## src/rtl/corevx_tlb_pkg.sv

```systemverilog
// corevx_tlb_pkg: shared TLB state encoding, bare-mode access bits and access-bit positions
package corevx_tlb_pkg;
  typedef enum logic [2:0] {IDLE, LOOKUP, PTW_REQ, PTW_WAIT, RESP} tlb_state_e;
  localparam logic [7:0] TLB_BARE_ACCESS_BITS = 8'hCF;
  localparam int ACCESSTAG_V = 0;
  localparam int ACCESSTAG_R = 1;
  localparam int ACCESSTAG_W = 2;
  localparam int ACCESSTAG_X = 3;
  localparam int ACCESSTAG_U = 4;
  localparam int ACCESSTAG_G = 5;
  localparam int ACCESSTAG_A = 6;
  localparam int ACCESSTAG_D = 7;
endpackage

```

## src/rtl/corevx_tlb_array.sv

```systemverilog
// corevx_tlb_array: direct-mapped TLB entry storage, one write port, combinational read, flash clear
module corevx_tlb_array #(
  parameter int ENTRIES = 16,
  parameter int IDX_W = $clog2(ENTRIES),
  parameter int TAG_W = 20 - IDX_W
) (
  input  logic             clk,
  input  logic             rst,
  input  logic             clr,
  input  logic             we,
  input  logic [IDX_W-1:0] widx,
  input  logic [TAG_W-1:0] wtag,
  input  logic [21:0]      wppn,
  input  logic [7:0]       wacc,
  input  logic [IDX_W-1:0] ridx,
  output logic             rvalid,
  output logic [TAG_W-1:0] rtag,
  output logic [21:0]      rppn,
  output logic [7:0]       racc
);
  logic [ENTRIES-1:0] valid;
  logic [TAG_W-1:0] tag_q [ENTRIES];
  logic [21:0] ppn_q [ENTRIES];
  logic [7:0] acc_q [ENTRIES];
  // clear beats a same-cycle write so a flushed refill never becomes visible
  always_ff @(posedge clk)
    if (rst || clr) valid <= '0;
    else if (we) valid[widx] <= 1'b1;
  always_ff @(posedge clk)
    if (we) begin
      tag_q[widx] <= wtag;
      ppn_q[widx] <= wppn;
      acc_q[widx] <= wacc;
    end
  assign rvalid = valid[ridx];
  assign rtag = tag_q[ridx];
  assign rppn = ppn_q[ridx];
  assign racc = acc_q[ridx];
endmodule

```

## src/rtl/corevx_tlb.sv

```systemverilog
// corevx_tlb: direct-mapped Sv32 TLB; hits/bare answer in two cycles, misses run one walker resolve
module corevx_tlb
  import corevx_tlb_pkg::*;
#(
  parameter int ENTRIES = 16
) (
  input  logic        clk,
  input  logic        rst,
  input  logic        req_valid,
  output logic        req_ready,
  input  logic [19:0] req_vaddr,
  output logic        resp_valid,
  output logic [21:0] resp_ppn,
  output logic [7:0]  resp_access_bits,
  output logic        resp_pagefault,
  output logic        resp_accessfault,
  input  logic        invalidate,
  input  logic        matp_mode,
  output logic        resolve_request,
  input  logic        resolve_ack,
  output logic [19:0] virtual_address,
  input  logic        resolve_done,
  input  logic        resolve_pagefault,
  input  logic        resolve_accessfault,
  input  logic [7:0]  resolve_access_bits,
  input  logic [21:0] resolve_physical_address
);
  localparam int IDX_W = $clog2(ENTRIES);
  localparam int TAG_W = 20 - IDX_W;
  tlb_state_e state, state_nx;
  logic [19:0] vpn_q;
  logic mode_q, drop_q;
  logic rd_valid;
  logic [TAG_W-1:0] rd_tag;
  logic [21:0] rd_ppn;
  logic [7:0] rd_acc;
  logic hit, lookup_done, walk_done, refill;
  assign req_ready = state == IDLE;
  assign resolve_request = state == PTW_REQ;
  assign virtual_address = vpn_q;
  assign hit = rd_valid && rd_tag == vpn_q[19:IDX_W];
  assign lookup_done = state == LOOKUP && (!mode_q || hit);
  assign walk_done = state == PTW_WAIT && resolve_done;
  assign refill = walk_done && !resolve_pagefault && !resolve_accessfault && !drop_q;
  corevx_tlb_array #(.ENTRIES(ENTRIES)) u_array (
    .clk(clk), .rst(rst), .clr(invalidate), .we(refill),
    .widx(vpn_q[IDX_W-1:0]), .wtag(vpn_q[19:IDX_W]),
    .wppn(resolve_physical_address), .wacc(resolve_access_bits),
    .ridx(vpn_q[IDX_W-1:0]),
    .rvalid(rd_valid), .rtag(rd_tag), .rppn(rd_ppn), .racc(rd_acc)
  );
  always_ff @(posedge clk)
    if (rst) state <= IDLE;
    else state <= state_nx;
  always_comb begin
    state_nx = state;
    case (state)
      IDLE:     if (req_valid) state_nx = LOOKUP;
      LOOKUP:   state_nx = (!mode_q || hit) ? IDLE : PTW_REQ;
      PTW_REQ:  if (resolve_ack) state_nx = PTW_WAIT;
      PTW_WAIT: if (resolve_done) state_nx = RESP;
      RESP:     state_nx = IDLE;
      default:  state_nx = IDLE;
    endcase
  end
  // a flush while a walk is in flight makes its result stale, so it is delivered but not cached
  always_ff @(posedge clk)
    if (rst) begin
      vpn_q <= '0;
      mode_q <= 1'b0;
      drop_q <= 1'b0;
      resp_valid <= 1'b0;
      resp_ppn <= '0;
      resp_access_bits <= '0;
      resp_pagefault <= 1'b0;
      resp_accessfault <= 1'b0;
    end else begin
      if (req_ready && req_valid) begin
        vpn_q <= req_vaddr;
        mode_q <= matp_mode;
      end
      drop_q <= (state == LOOKUP) ? 1'b0 : drop_q || ((state == PTW_REQ || state == PTW_WAIT) && invalidate);
      resp_valid <= lookup_done || walk_done;
      if (lookup_done) begin
        resp_ppn <= mode_q ? rd_ppn : {2'b00, vpn_q};
        resp_access_bits <= mode_q ? rd_acc : TLB_BARE_ACCESS_BITS;
        resp_pagefault <= 1'b0;
        resp_accessfault <= 1'b0;
      end
      if (walk_done) begin
        resp_ppn <= resolve_physical_address;
        resp_access_bits <= resolve_access_bits;
        resp_pagefault <= resolve_pagefault;
        resp_accessfault <= resolve_accessfault;
      end
    end
endmodule
```

## config.mk

```make
export PLATFORM = ihp-sg13g2
export DESIGN_NAME = corevx_tlb
export DESIGN_NICKNAME = d
export VERILOG_FILES = /design/src/rtl/corevx_tlb_pkg.sv /design/src/rtl/corevx_tlb_array.sv /design/src/rtl/corevx_tlb.sv
export SDC_FILE = /design/constraint.sdc
export NUM_CORES = 1
export LEC_CHECK = 0
export BUFFER_PORTS_ARGS = -buffer_cell sg13g2_buf_2
export CAP_MARGIN = 20
export CELL_PAD_IN_SITES_DETAIL_PLACEMENT = 1
export CELL_PAD_IN_SITES_GLOBAL_PLACEMENT = 1
export CORE_MARGIN = 35
export CORE_UTILIZATION = 54
export CTS_CLUSTER_DIAMETER = 80
export DETAILED_ROUTE_END_ITERATION = 12
export PLACE_DENSITY_LB_ADDON = 0.1
export SYNTH_ARGS = -nofsm -noshare
export SYNTH_HDL_FRONTEND = slang
export SYNTH_SLANG_ARGS = --single-unit
```

## constraint.sdc

```tcl
create_clock -name clk -period 2.15 [get_ports clk]
set_clock_uncertainty 0.2 [all_clocks]
set_input_delay 0.215 -clock clk [delete_from_list [all_inputs] [get_ports clk]]
set_output_delay 0.215 -clock clk [all_outputs]
set_load 0.01 [all_outputs]
```

Word level (Yosys, flattened, before mapping)
Memory sizes are Yosys's and may differ from the RTL's. A register that Yosys moved wholly into a read port is not among the register bits.
Index checks and enable logic that the tools add are counted.
- reductions and logical operators: 22
- equality and inequality tests: 7
- bitwise operators: 1
- $lt $le $gt $ge: 2
- multiplexer cells: 26
- operators by type and width (operator ; number):
    $mux 22 ; 3
    $mux 4 ; 6
    $mux 8 ; 3
    $eq 16x16->1 ; 1
    $or 16x16->16 ; 1
    $pmux 3 s4 ; 1
    $logic_and 1x1->1 ; 9
    $mux 3 ; 3
    $mux 1 ; 7
    $eq 3x2->1 const B ; 2
    $logic_or 1x1->1 ; 5
    $lt 4x5->1 const B ; 1
    $bmux 1 s4 ; 1
    $demux 1 s4 ; 1
    $ge 4x1->1 const B ; 1
    $logic_not 1->1 ; 4
    $ne 2x2->1 const B ; 2
    $eq 3x1->1 const B ; 1
    $logic_not 3->1 ; 1
    $reduce_and 3->1 ; 1
    $mux 2 ; 1
    $ne 2x1->1 const B ; 1
    $reduce_bool 2->1 ; 1
    $reduce_or 2->1 ; 1
- input bits: 59
- output and inout port bits: 55
- RAM bits: 736
- logic and storage cells: 71
- register bits: 74
- memories: 3
- memory list (memory ; depth ; bits a word ; read ports ; clocked after memory_dff ; wr ports ; RTL line ; source):
    u_array.ppn_q ; 16 ; 22 ; 1 ; 1 ; 1 ; corevx_tlb_array.sv:23 ; logic [21:0] ppn_q [ENTRIES];
    u_array.tag_q ; 16 ; 16 ; 1 ; 1 ; 1 ; corevx_tlb_array.sv:22 ; logic [TAG_W-1:0] tag_q [ENTRIES];
    u_array.acc_q ; 16 ; 8 ; 1 ; 1 ; 1 ; corevx_tlb_array.sv:24 ; logic [7:0] acc_q [ENTRIES];

Logic depth before layout (Yosys ltp)
Gate-level depths: netlist of run 1.
- depth in word-level cells: 7
- depth in mapped cells: 14
- gate-level depth less buffers: 8

By module
A second synthesis of run 1 with hierarchy kept.
- cell total of the unflattened synthesis: 2530
- area, all modules: 69965.2 um^2
- modules (own cells, without submodules) (module ; area each (um^2) ; instances ; sequential area each (um^2) ; cells an instance):
    corevx_tlb_array ; 63640.2 ; 1 ; 36839.6 ; 2155
    corevx_tlb ; 6325.0 ; 1 ; 2841.4 ; 375

Worst setup path before layout of run 1
Ideal clock, no wire load.
- kind: reg2reg
- start point: register (tool-made name)
- end point: register resp_access_bits[1]
- cell stages (with the launch flop): 13
- buffers on the path: 4
- slack: 217 ps
- period minus slack after synthesis: 1933 ps
- data required time: 1832 ps
- arrival time: 1614 ps
- path through: dfrbpq_1 -> buf_16 -> buf_16 -> mux4_1 -> mux2_1 -> xor2_1 -> mux2_1 -> nor4_1 -> and4_1 -> a22oi_1 -> buf_8 -> buf_16 -> mux2_1
- RTL lines (element ; RTL line ; source):
    end signal: assignment ; corevx_tlb.sv:86 ; resp_access_bits <= mode_q ? rd_acc : TLB_BARE_ACCESS_BITS;
    end signal: assignment ; corevx_tlb.sv:92 ; resp_access_bits <= resolve_access_bits;
    end: declaration ; corevx_tlb.sv:14 ; output logic [7:0] resp_access_bits,

==> results of run 1 <==
tightest hold or removal path: stages, from the launching register on:
cell      delay (ns)
dfrbpq_1        0.18
nand2_1         0.04
o21ai_1         0.04
layout make-up:
type | count | share of cell area (%)
clock buffer | 132 | 6.98
clock inverter | 1 | 0.00641
inverter | 16 | 0.111
multi-input combinational | 1435 | 31.0
sequential | 814 | 47.0
tie | 814 | 6.96
timing repair buffer | 626 | 7.94
cells in the final DEF, fill, tap and decap left out, types with 8 or more instances in the layout:
| cell | Yosys | layout |
|---|---|---|
| xnor2_1 | 8 | 8 |
| a221oi_1 | 8 | 8 |
| nand2_1 | 85 | 84 |
| nor2b_1 | 59 | 59 |
| o21ai_1 | 40 | 40 |
| tiehi | 1 | 814 |
| and2_1 | 10 | 10 |
| buf_8 | 45 | 43 |
| dfrbpq_1 | 814 | 813 |
| inv_1 | 14 | 15 |
| buf_1 | 128 | 264 |
| nor3_1 | 8 | 8 |
| xor2_1 | 8 | 8 |
| buf_2 | 54 | 211 |
| buf_4 | 55 | 44 |
| nand2b_1 | 9 | 9 |
| a21oi_1 | 75 | 74 |
| mux2_1 | 783 | 783 |
| mux4_1 | 213 | 213 |
| nor2_1 | 74 | 73 |
| buf_16 | 9 | 137 |
| nand3_1 | 9 | 9 |
| dlygate4sd3_1 | 0 | 59 |
power by group through the flow:
stage	combinational [mW]	clock, mW	sequential [mW]
after detailed placement	1.76	0	20.9
after CTS	1.87	13.4	20.7
after global placement	1.73	0	20.9
final	1.90	13.4	20.7
after global routing	2.04	13.9	20.7
after floorplan	1.33	0	20.9
layer usage:
layer   wire length [µm]  GRT usage [%]
Metal2             83300           26.0
Metal3             66600           16.8
Metal4              2300          0.164
Metal5                34              0
through the flow:
step / cell area (µm²) / TNS, ns / worst slack [ns] / utilization, % / power [mW]
global placement: 77700 / -6.91 / -0.270 / 60.8 / 22.6
floorplan: 75900 / 0 / 0.217 / - / 22.2
finish: 84900 / -5.72 / -0.210 / 66.4 / 36.0
CTS: 84800 / -8.03 / -0.272 / 66.4 / 36.0
global route: 84900 / -12.79 / -0.370 / 66.4 / 36.7
detailed placement: 77700 / -9.94 / -0.335 / 60.8 / 22.7
logic make-up (layout without fill, tap and decap cells):
logic type	count (synthesis)	after routing	share of synthesized area [%]
buffers and inverters	307	775	5.40
multiplexers	996	996	31.9
flip-flops	814	814	57.0
XOR/XNOR	16	16	0.332
AO/OA/AOI/OAI	136	136	1.87
AND/OR/NAND/NOR	287	287	3.48
other	1	814	0.0104
flip-flops by register name, indices dropped and copies added, names as in the netlist, 3 cells and up, named ones only:
register	flops
resp_access_bits	8
u_array.ppn_q	352
u_array.acc_q	128
state	3
virtual_address	20
u_array.tag_q	256
u_array.valid	16
resp_ppn	22
worst max-delay path by stage:
stage                     startpoint  depth (start not counted)  slack (ns)                   to
after floorplan             register                         12        0.22  resp_access_bits[1]
after global placement      register                         11       -0.27         resp_ppn[12]
after detailed placement    register                         11       -0.33         resp_ppn[12]
after CTS                   register                         13       -0.27         resp_ppn[13]
after global routing        register                         13       -0.37         resp_ppn[11]
final                       register                         13       -0.21          resp_ppn[8]
repair_timing:
item | CTS | global route
endpoints found under the hold margin | 242 | 0
pin swaps | 2 | 5
setup buffers | 4 | 7
gates resized for setup | 19 | 13
cloned | 0 | 0
endpoints found under the setup margin | 34 | 110
hold buffers | 59 | 0
==> results.ini, run 1 <==
[clock_tree]
h-tree-depth = 4
cts_made_buffers = 120
cts_tree = done
cts_buffer_depth = 3
clk_pin_slew_ns = 0.02
clkLatencyLatePin_ns = 0.36
root_buffer = buf_16
clkSinkCount = 814

[yosys]
synth_flop_cell = dfrbpq_1
yosys.area.top_type = dfrbpq_1
yosysUniqueCellTypes = 39
synth_warnings = 1
seq_area_frac_synth_pct = 57.0
synth_area_um2 = 70000
synth_seq_cells = 814
synthCells = 2557
synth.top_cell.area_share_pct = 57.0
ys_top_cells_by_count = dfrbpq_1, mux2_1, mux4_1, buf_1, nand2_1
synth_most_common_cell = dfrbpq_1
ys_top_cells_by_area = dfrbpq_1, mux2_1, mux4_1
synth_area_per_cell_um2 = 27.4

[critical_path]
worst_r2r_path_depth = 13
endpoint_kind = register
cp_slowest_cell = mux4_1
critPathKind = register to register
crit_family = buffers and inverters
slowest_delay_ns = 0.23
worstPathCellList = buf_16, buf_16, buf_1, mux4_1, mux2_1, xnor2_1, a221oi_1, nand2_2, and4_1, a22oi_1, buf_8, buf_1, mux2_1
r2r_end = resp_ppn[8]
crit_path_start_kind = register
reg2reg_setup_slack_ns = -0.21
worstPathRequired_ns = 2.19
crit_fanout = 8
crit_buf_inv = 5
cp.arrival_ns = 2.40

[drt]
drc_errors = 0
vias = 23500
via_per_inst = 6.13
drtIter0Drc = 983
wl_per_cell_um = 39.7
drt-pass1-iter-count = 4
ant_nets = 0
wl_um = 152000

[floorplanning]
core-area_um2 = 128000
n_tap_cell = 0
dieArea_um2 = 185000
std_cell_rows = 94
start_util_pct = 54.8
die-width_um = 430
die_h_um = 430
ios = 114

[timing]
finalHoldViolCount = 0
setup_viol = 33
rsz0062_at_grt = yes
finalMaxSlewViolations = 0
max_freq_mhz = 424
layout_setup_ws_ns = -0.210
hold_ws_ns = 0.0870
min_period_ns = 2.36
period_share_pct = 110
tightestPinTransition_ns = 0.427
slew_headroom_pct = 83.0
drv_fanout = 1

[pwr]
p_sw_share_pct = 15.4
ir_drop_v = 0.0237
combPwrFrac_pct = 5.3
intPower_mw = 30.5
p_sw_mw = 5.55
leakagePower_nw = 2960
power_frac_seq_pct = 57.6
powerDensity_nw_per_um2 = 424
p_clk_share_pct = 37.1

[placed_design]
place.port_buffers = 113
hpwl_um = 114000
dp_cells = 3637
place_congestion = 0.497

[final_layout]
final_layout_size_suffix_gt1_share_pct = 11.9
multi_input_area_um2 = 26300
regArea_um2 = 39900
fillers = 6677
nNetsFinal = 3886
area_growth_pct = 21.3
final_cells = 3838
antennaDiodeCount = 0

[grt]
antenna_found_initial = 0
grt_usage_pct = 10.5
grt_pass1_vias = 26400
grt_start_max_net_pins = 17
grt_first_pass_wirelength_um = 223000
grt-ovfl-total = 0

[min_path]
hold_class = register to register
min_to = u_array.acc_q[11][6]
hold_depth = 2
hold_start = u_array.acc_q[11][6]

[run]
max_cap_viol_count = 0

[status]
status = finished with violations
violations = max-fanout violations, negative setup slack

Note: power is estimated with default switching activity, not from simulation.
==> run 2: changes to the inputs <==
--- a/config.mk
+++ b/config.mk
@@ -14,6 +14,7 @@
 export CTS_CLUSTER_DIAMETER = 80
 export DETAILED_ROUTE_END_ITERATION = 12
 export PLACE_DENSITY_LB_ADDON = 0.1
+export SKIP_LAST_GASP = 1
 export SYNTH_ARGS = -nofsm -noshare
 export SYNTH_HDL_FRONTEND = slang
 export SYNTH_SLANG_ARGS = --single-unit
==> run 2 against run 1 <==
The run still ends with max-fanout violations, negative setup slack unresolved. Register-to-register slack hardly changed. Combinational power barely moved. Hold slack about the same. Fmax decreased by 0.19%. Sequential cell count stayed put. Cell area about the same. Largest cell class unchanged. Largest power group unchanged.
==> results.ini, run 2 (same netlist as run 1, synthesis figures left out) <==
[drt]
drc_errors = 0  ; unchanged
ant_nets = 0  ; unchanged
via_per_inst = 6.13  ; -0.14%
drt-pass1-iter-count = 4  ; unchanged
wl_um = 152000  ; about the same
wl_per_cell_um = 39.7  ; about the same
vias = 23500  ; -0.14%
drtIter0Drc = 1015  ; +3.3%

[final_layout]
final_common_cell = tiehi
area_growth_pct = 21.3  ; about the same
fin_util_pct = 66.4  ; about the same
nNetsFinal = 3886  ; unchanged
top_register = u_array.ppn_q
final_layout_size_suffix_gt1_share_pct = 11.9  ; unchanged
largest_register_ffs = 352  ; unchanged
reg.largest.list = u_array.ppn_q x352, u_array.tag_q x256, u_array.acc_q x128
antennaDiodeCount = 0  ; unchanged
final_cell_mix = tiehi, dfrbpq_1, mux2_1

[grt]
grt-ovfl-total = 0  ; unchanged
busiest_layer = Metal2
grtUsagemetal2_pct = 26.0  ; unchanged
use_metal3_pct = 16.8  ; unchanged
grt_pass1_vias = 26400  ; unchanged
grt_usage_pct = 10.5  ; unchanged
grt_start_max_net_pins = 17  ; unchanged
grt_first_pass_wirelength_um = 223000  ; unchanged
antenna_found_initial = 0  ; unchanged
metal4_usage_pct = 0.164  ; unchanged

[clock_tree]
cts_tree = done
clkSinkCount = 814  ; unchanged
h-tree-depth = 4  ; unchanged
cts_buffer_depth = 3  ; unchanged
clkLatencyLatePin_ns = 0.36  ; about the same
root_buffer = buf_16
cts_made_buffers = 120  ; unchanged
clk_pin_slew_ns = 0.02  ; about the same

[min_path]
hold_class = register to register

[floorplanning]
die_h_um = 430  ; unchanged
std_cell_rows = 94  ; unchanged
core-area_um2 = 128000  ; unchanged
die-width_um = 430  ; unchanged
start_util_pct = 54.8  ; unchanged
n_tap_cell = 0  ; unchanged
dieArea_um2 = 185000  ; unchanged
ios = 114  ; unchanged

[timing]
min_period_ns = 2.36  ; +0.00442 ns
rsz0062_at_grt = yes
hold_ws_ns = 0.0870  ; +0.000000100 ns
setup_viol = 34  ; +3.0%
period_share_pct = 110  ; +0.21 points
max_freq_mhz = 423  ; -0.19%
layout_setup_ws_ns = -0.215  ; -0.00442 ns
drv_fanout = 1  ; unchanged
tns_ns = -5.84  ; -0.120 ns
slew_headroom_pct = 83.0  ; about the same
tightestPinTransition_ns = 0.425  ; -0.00141 ns
finalMaxSlewViolations = 0  ; unchanged
finalHoldViolCount = 0  ; unchanged

[critical_path]
cp.arrival_ns = 2.40  ; about the same
worstPathRequired_ns = 2.19  ; about the same
crit_path_start_kind = register
endpoint_kind = register
critPathKind = register to register
crit_fanout = 8  ; unchanged

[status]
violations = max-fanout violations, negative setup slack
status = finished with violations

[pwr]
ir_drop_v = 0.0237  ; +0.22%
leakagePower_nw = 2960  ; about the same
powerDensity_nw_per_um2 = 424  ; about the same

[placed_design]
place_congestion = 0.497  ; unchanged
hpwl_um = 114000  ; unchanged
place.port_buffers = 113  ; unchanged

[run]
max_cap_viol_count = 0  ; unchanged

[run 2: cell count changes in the layout (fill, tap and decap cells not counted)]
| cell | change |
|---|---|
| buf_2 | +2 |
| buf_4 | -2 |
[run 2: area by class of cell]
| cell class | count | area, µm² |
|---|---|---|
| repair buffers | 626 | 6730 |
| clock buffers | 132 | 5920 |
| fillers | 6679 | 42900 |
| tie cells | 814 | 5910 |
| flip-flops and latches | 814 | 39900 |
| inverters | 16 | 94.3 |
| multi-input cells | 1435 | 26300 |
| clock inverters | 1 | 5.44 |
[run 2: worst paths after layout]
| kind | depth (start not counted) | end | start | slack, ns |
|---|---|---|---|---|
| worst max-delay path | 13 | resp_ppn[8] | register | -0.21 |
| worst min-delay path | 2 | u_array.acc_q[11][6] | u_array.acc_q[11][6] | 0.09 |
| worst max register to register | 13 | resp_ppn[8] | register | -0.21 |
| worst min register to register | 2 | u_array.acc_q[11][6] | u_array.acc_q[11][6] | 0.09 |
[run 2: worst max-delay path, cell delays in order (launching register included)]
cell and delay [ns]:
dfrbpq_2 0.22, buf_16 0.10, buf_16 0.08, buf_1 0.08, mux4_1 0.23, mux2_1 0.13
xnor2_1 0.12, a221oi_1 0.18, nand2_2 0.15, and4_1 0.17, a22oi_1 0.13, buf_8 0.15
buf_1 0.12, mux2_1 0.17
[run 2: per-layer routing]
metal	part of all wire [%]	wire length, µm
Metal3	44	66600
Metal2	55	83400
Metal4	1.4	2200
Metal5	0	0
[run 2: repair_timing]
action / CTS / global route
pin swaps: 2 / 5
gates resized for setup: 19 / 11
setup buffers: 4 / 7
hold endpoints to repair: 242 / 0
gates cloned: 0 / 0
endpoints found under the setup margin: 34 / 110
hold buffers: 59 / 0
[run 2: per-stage QoR]
step,setup slack (ns),power (mW),cells,instance area [µm²]
floorplan,0.217,22.2,3370,75900
global placement,-0.270,22.6,3637,77700
detailed placement,-0.335,22.7,3637,77700
CTS,-0.272,36.0,3833,84800
global route,-0.370,36.7,3838,84900
finish,-0.215,36.0,3838,84900
[run 2: power by group]
group | total (mW) | internal [mW] | switching [mW]
Clock | 13.4 | 8.80 | 4.56
Sequential | 20.7 | 20.7 | 0.0722
Combinational | 1.91 | 0.992 | 0.912
Total | 36.0 | 30.5 | 5.55
==> run 3: changes to the inputs <==
--- a/config.mk
+++ b/config.mk
@@ -13,7 +13,7 @@
 export CORE_UTILIZATION = 54
 export CTS_CLUSTER_DIAMETER = 80
 export DETAILED_ROUTE_END_ITERATION = 12
-export PLACE_DENSITY_LB_ADDON = 0.1
+export PLACE_DENSITY_LB_ADDON = 0.12
 export SKIP_LAST_GASP = 1
 export SYNTH_ARGS = -nofsm -noshare
 export SYNTH_HDL_FRONTEND = slang
==> run 3 against run 2 <==
The flow still finishes with violations (max-fanout violations, negative setup slack). Largest power group unchanged. Clock power hardly changed. Via count rose by 1.4%. Count of clock-buffer cells in the layout down 3. Sequential share of layout area shrank 0.061 points. Cell area rose by 0.14%.
==> results.ini, run 3 (same netlist as run 1, synthesis figures left out) <==
[drt]
ant_nets = 0  ; unchanged
vias = 23800  ; +1.4%
wl_um = 154000  ; +1.2%
drtIter0Drc = 1199  ; +18%
drt-pass1-iter-count = 4  ; unchanged
drc_errors = 0  ; unchanged
via_per_inst = 6.16  ; +0.50%
wl_per_cell_um = 39.8  ; +0.31%

[clock_tree]
cts_made_buffers = 119  ; -0.83%
h-tree-depth = 4  ; unchanged
clkSinkCount = 814  ; unchanged
root_buffer = buf_16
clk_pin_slew_ns = 0.03  ; about the same
cts_buffer_depth = 3  ; unchanged
cts_tree = done
clkLatencyLatePin_ns = 0.36  ; about the same

[critical_path]
reg2reg_setup_slack_ns = -0.37  ; -0.16 ns
r2r_end = resp_access_bits[7]
crit_path_start_kind = register
endpoint = resp_access_bits[7]
worstPathRequired_ns = 2.19  ; about the same
worst_r2r_path_depth = 13  ; unchanged
endpoint_kind = register
cp.arrival_ns = 2.56  ; +0.16 ns
crit_fanout = 8  ; unchanged
critPathKind = register to register

[timing]
drv_fanout = 1  ; unchanged
setup_viol = 39  ; +15%
min_period_ns = 2.52  ; +0.157 ns
tightestPinTransition_ns = 0.423  ; -0.00209 ns
finalHoldViolCount = 0  ; unchanged
layout_setup_ws_ns = -0.371  ; -0.157 ns
rsz0062_at_grt = yes
finalMaxSlewViolations = 0  ; unchanged
hold_ws_ns = 0.0799  ; -0.00715 ns
slew_headroom_pct = 83.1  ; +0.083 points
max_freq_mhz = 397  ; -6.2%
period_share_pct = 117  ; +7.3 points

[status]
violations = max-fanout violations, negative setup slack
status = finished with violations

[grt]
metal4_usage_pct = 0.214  ; +0.050 points
grt_usage_pct = 10.7  ; +0.12 points
grt_first_pass_wirelength_um = 224000  ; +0.63%
grt_start_max_net_pins = 17  ; unchanged
grtUsagemetal2_pct = 26.3  ; +0.30 points
grt_pass1_vias = 26400  ; -0.14%
busiest_layer = Metal2
grt-ovfl-total = 0  ; unchanged
antenna_found_initial = 3  ; +3
use_metal3_pct = 17.0  ; +0.16 points

[placed_design]
place_ws_ns = -0.552  ; -0.217 ns
place_congestion = 0.498  ; +0.14%
place.port_buffers = 113  ; unchanged
hpwl_um = 115000  ; +0.88%
dp_cells = 3672  ; +0.96%

[final_layout]
final_layout_size_suffix_gt1_share_pct = 11.4  ; -0.42 points
final_common_cell = tiehi
area_growth_pct = 21.5
nNetsFinal = 3922  ; +0.93%
fillers = 6668  ; -0.16%
largest_register_ffs = 352  ; unchanged
final_cell_mix = tiehi, dfrbpq_1, mux2_1
fin_util_pct = 66.5  ; +0.095 points
final_cells = 3873  ; +0.91%
top_register = u_array.ppn_q
reg.largest.list = u_array.ppn_q x352, u_array.tag_q x256, u_array.acc_q x128
antennaDiodeCount = 0  ; unchanged

[floorplanning]
die-width_um = 430  ; unchanged
n_tap_cell = 0  ; unchanged
std_cell_rows = 94  ; unchanged
die_h_um = 430  ; unchanged
ios = 114  ; unchanged
dieArea_um2 = 185000  ; unchanged
start_util_pct = 54.8  ; unchanged
core-area_um2 = 128000  ; unchanged

[pwr]
ir_drop_v = 0.00698  ; -71%
powerDensity_nw_per_um2 = 422  ; -0.44%
power_mw = 35.9  ; -0.30%
leakagePower_nw = 2940  ; -0.54%

[min_path]
hold_class = primary input to register

[run]
max_cap_viol_count = 0  ; unchanged

## run 3: cell count changes in the layout (fill, tap and decap cells not counted), moves of 2 or more
cell,before,now
buf_1,264,315
buf_2,213,211
buf_4,42,32
buf_8,43,40
dfrbpq_1,813,810
dfrbpq_2,1,4
dlygate4sd3_1,59,57
## run 3: stage by stage
| stage | TNS, ns | cell area [µm²] |
|---|---|---|
| floorplan | 0 | 75900 |
| global placement | -16.00 | 77700 |
| detailed placement | -16.68 | 77700 |
| CTS | -10.81 | 84700 |
| global route | -15.69 | 85000 |
| finish | -12.00 | 85000 |
## run 3: area by class of cell
| class | count | area, µm² | share of cell area (%) |
|---|---|---|---|
| timing repair buffer | 663 | 6900 | 8.12 |
| sequential | 814 | 39900 | 46.9 |
| multi-input combinational | 1435 | 26300 | 31.0 |
| clock buffer | 129 | 5850 | 6.89 |
| clock inverter | 2 | 10.9 | 0.0128 |
| tie | 814 | 5910 | 6.95 |
| inverter | 16 | 102 | 0.120 |
## run 3: worst min path at each step
stage | endpoint | slack (ns) | cells past startpoint | start
CTS | u_array.acc_q[12][6] | 0.02 | 3 | resolve_access_bits[6]
global placement | u_array.acc_q[15][7] | 0.07 | 2 | u_array.acc_q[15][7]
finish | u_array.acc_q[12][6] | 0.08 | 3 | resolve_access_bits[6]
detailed placement | u_array.acc_q[2][6] | 0.08 | 2 | u_array.acc_q[2][6]
global route | resp_access_bits[6] | 0.04 | 5 | resolve_access_bits[6]
floorplan | u_array.acc_q[10][6] | 0.06 | 2 | u_array.acc_q[10][6]
## run 3: timing repair
item,4_1_cts,5_1_grt
hold endpoints to repair,224,0
hold buffers,57,0
setup buffers,5,10
resized for setup,27,20
pin swaps,6,9
setup endpoints to repair,34,195
## run 3: worst max-delay path, stage by stage (launching register included)
cell	delay, ns
dfrbpq_2	0.19
buf_8	0.09
buf_16	0.08
buf_2	0.08
mux4_1	0.24
mux4_1	0.20
xnor2_1	0.12
o21ai_1	0.11
a221oi_1	0.23
and4_2	0.32
a22oi_1	0.14
buf_8	0.14
buf_16	0.09
mux2_1	0.13
## run 3: power by group
group / internal [mW] / switching [mW]
combinational: 1.00 / 0.928
sequential: 20.7 / 0.0707
clock: 8.70 / 4.53
## run 3: per-layer routing
metal / routed length [µm] / vias to the layer above
Metal4: 3010 / 6
Metal5: 86 / -
Metal2: 83800 / 11500
Metal1: - / 12000
Metal3: 67200 / 381
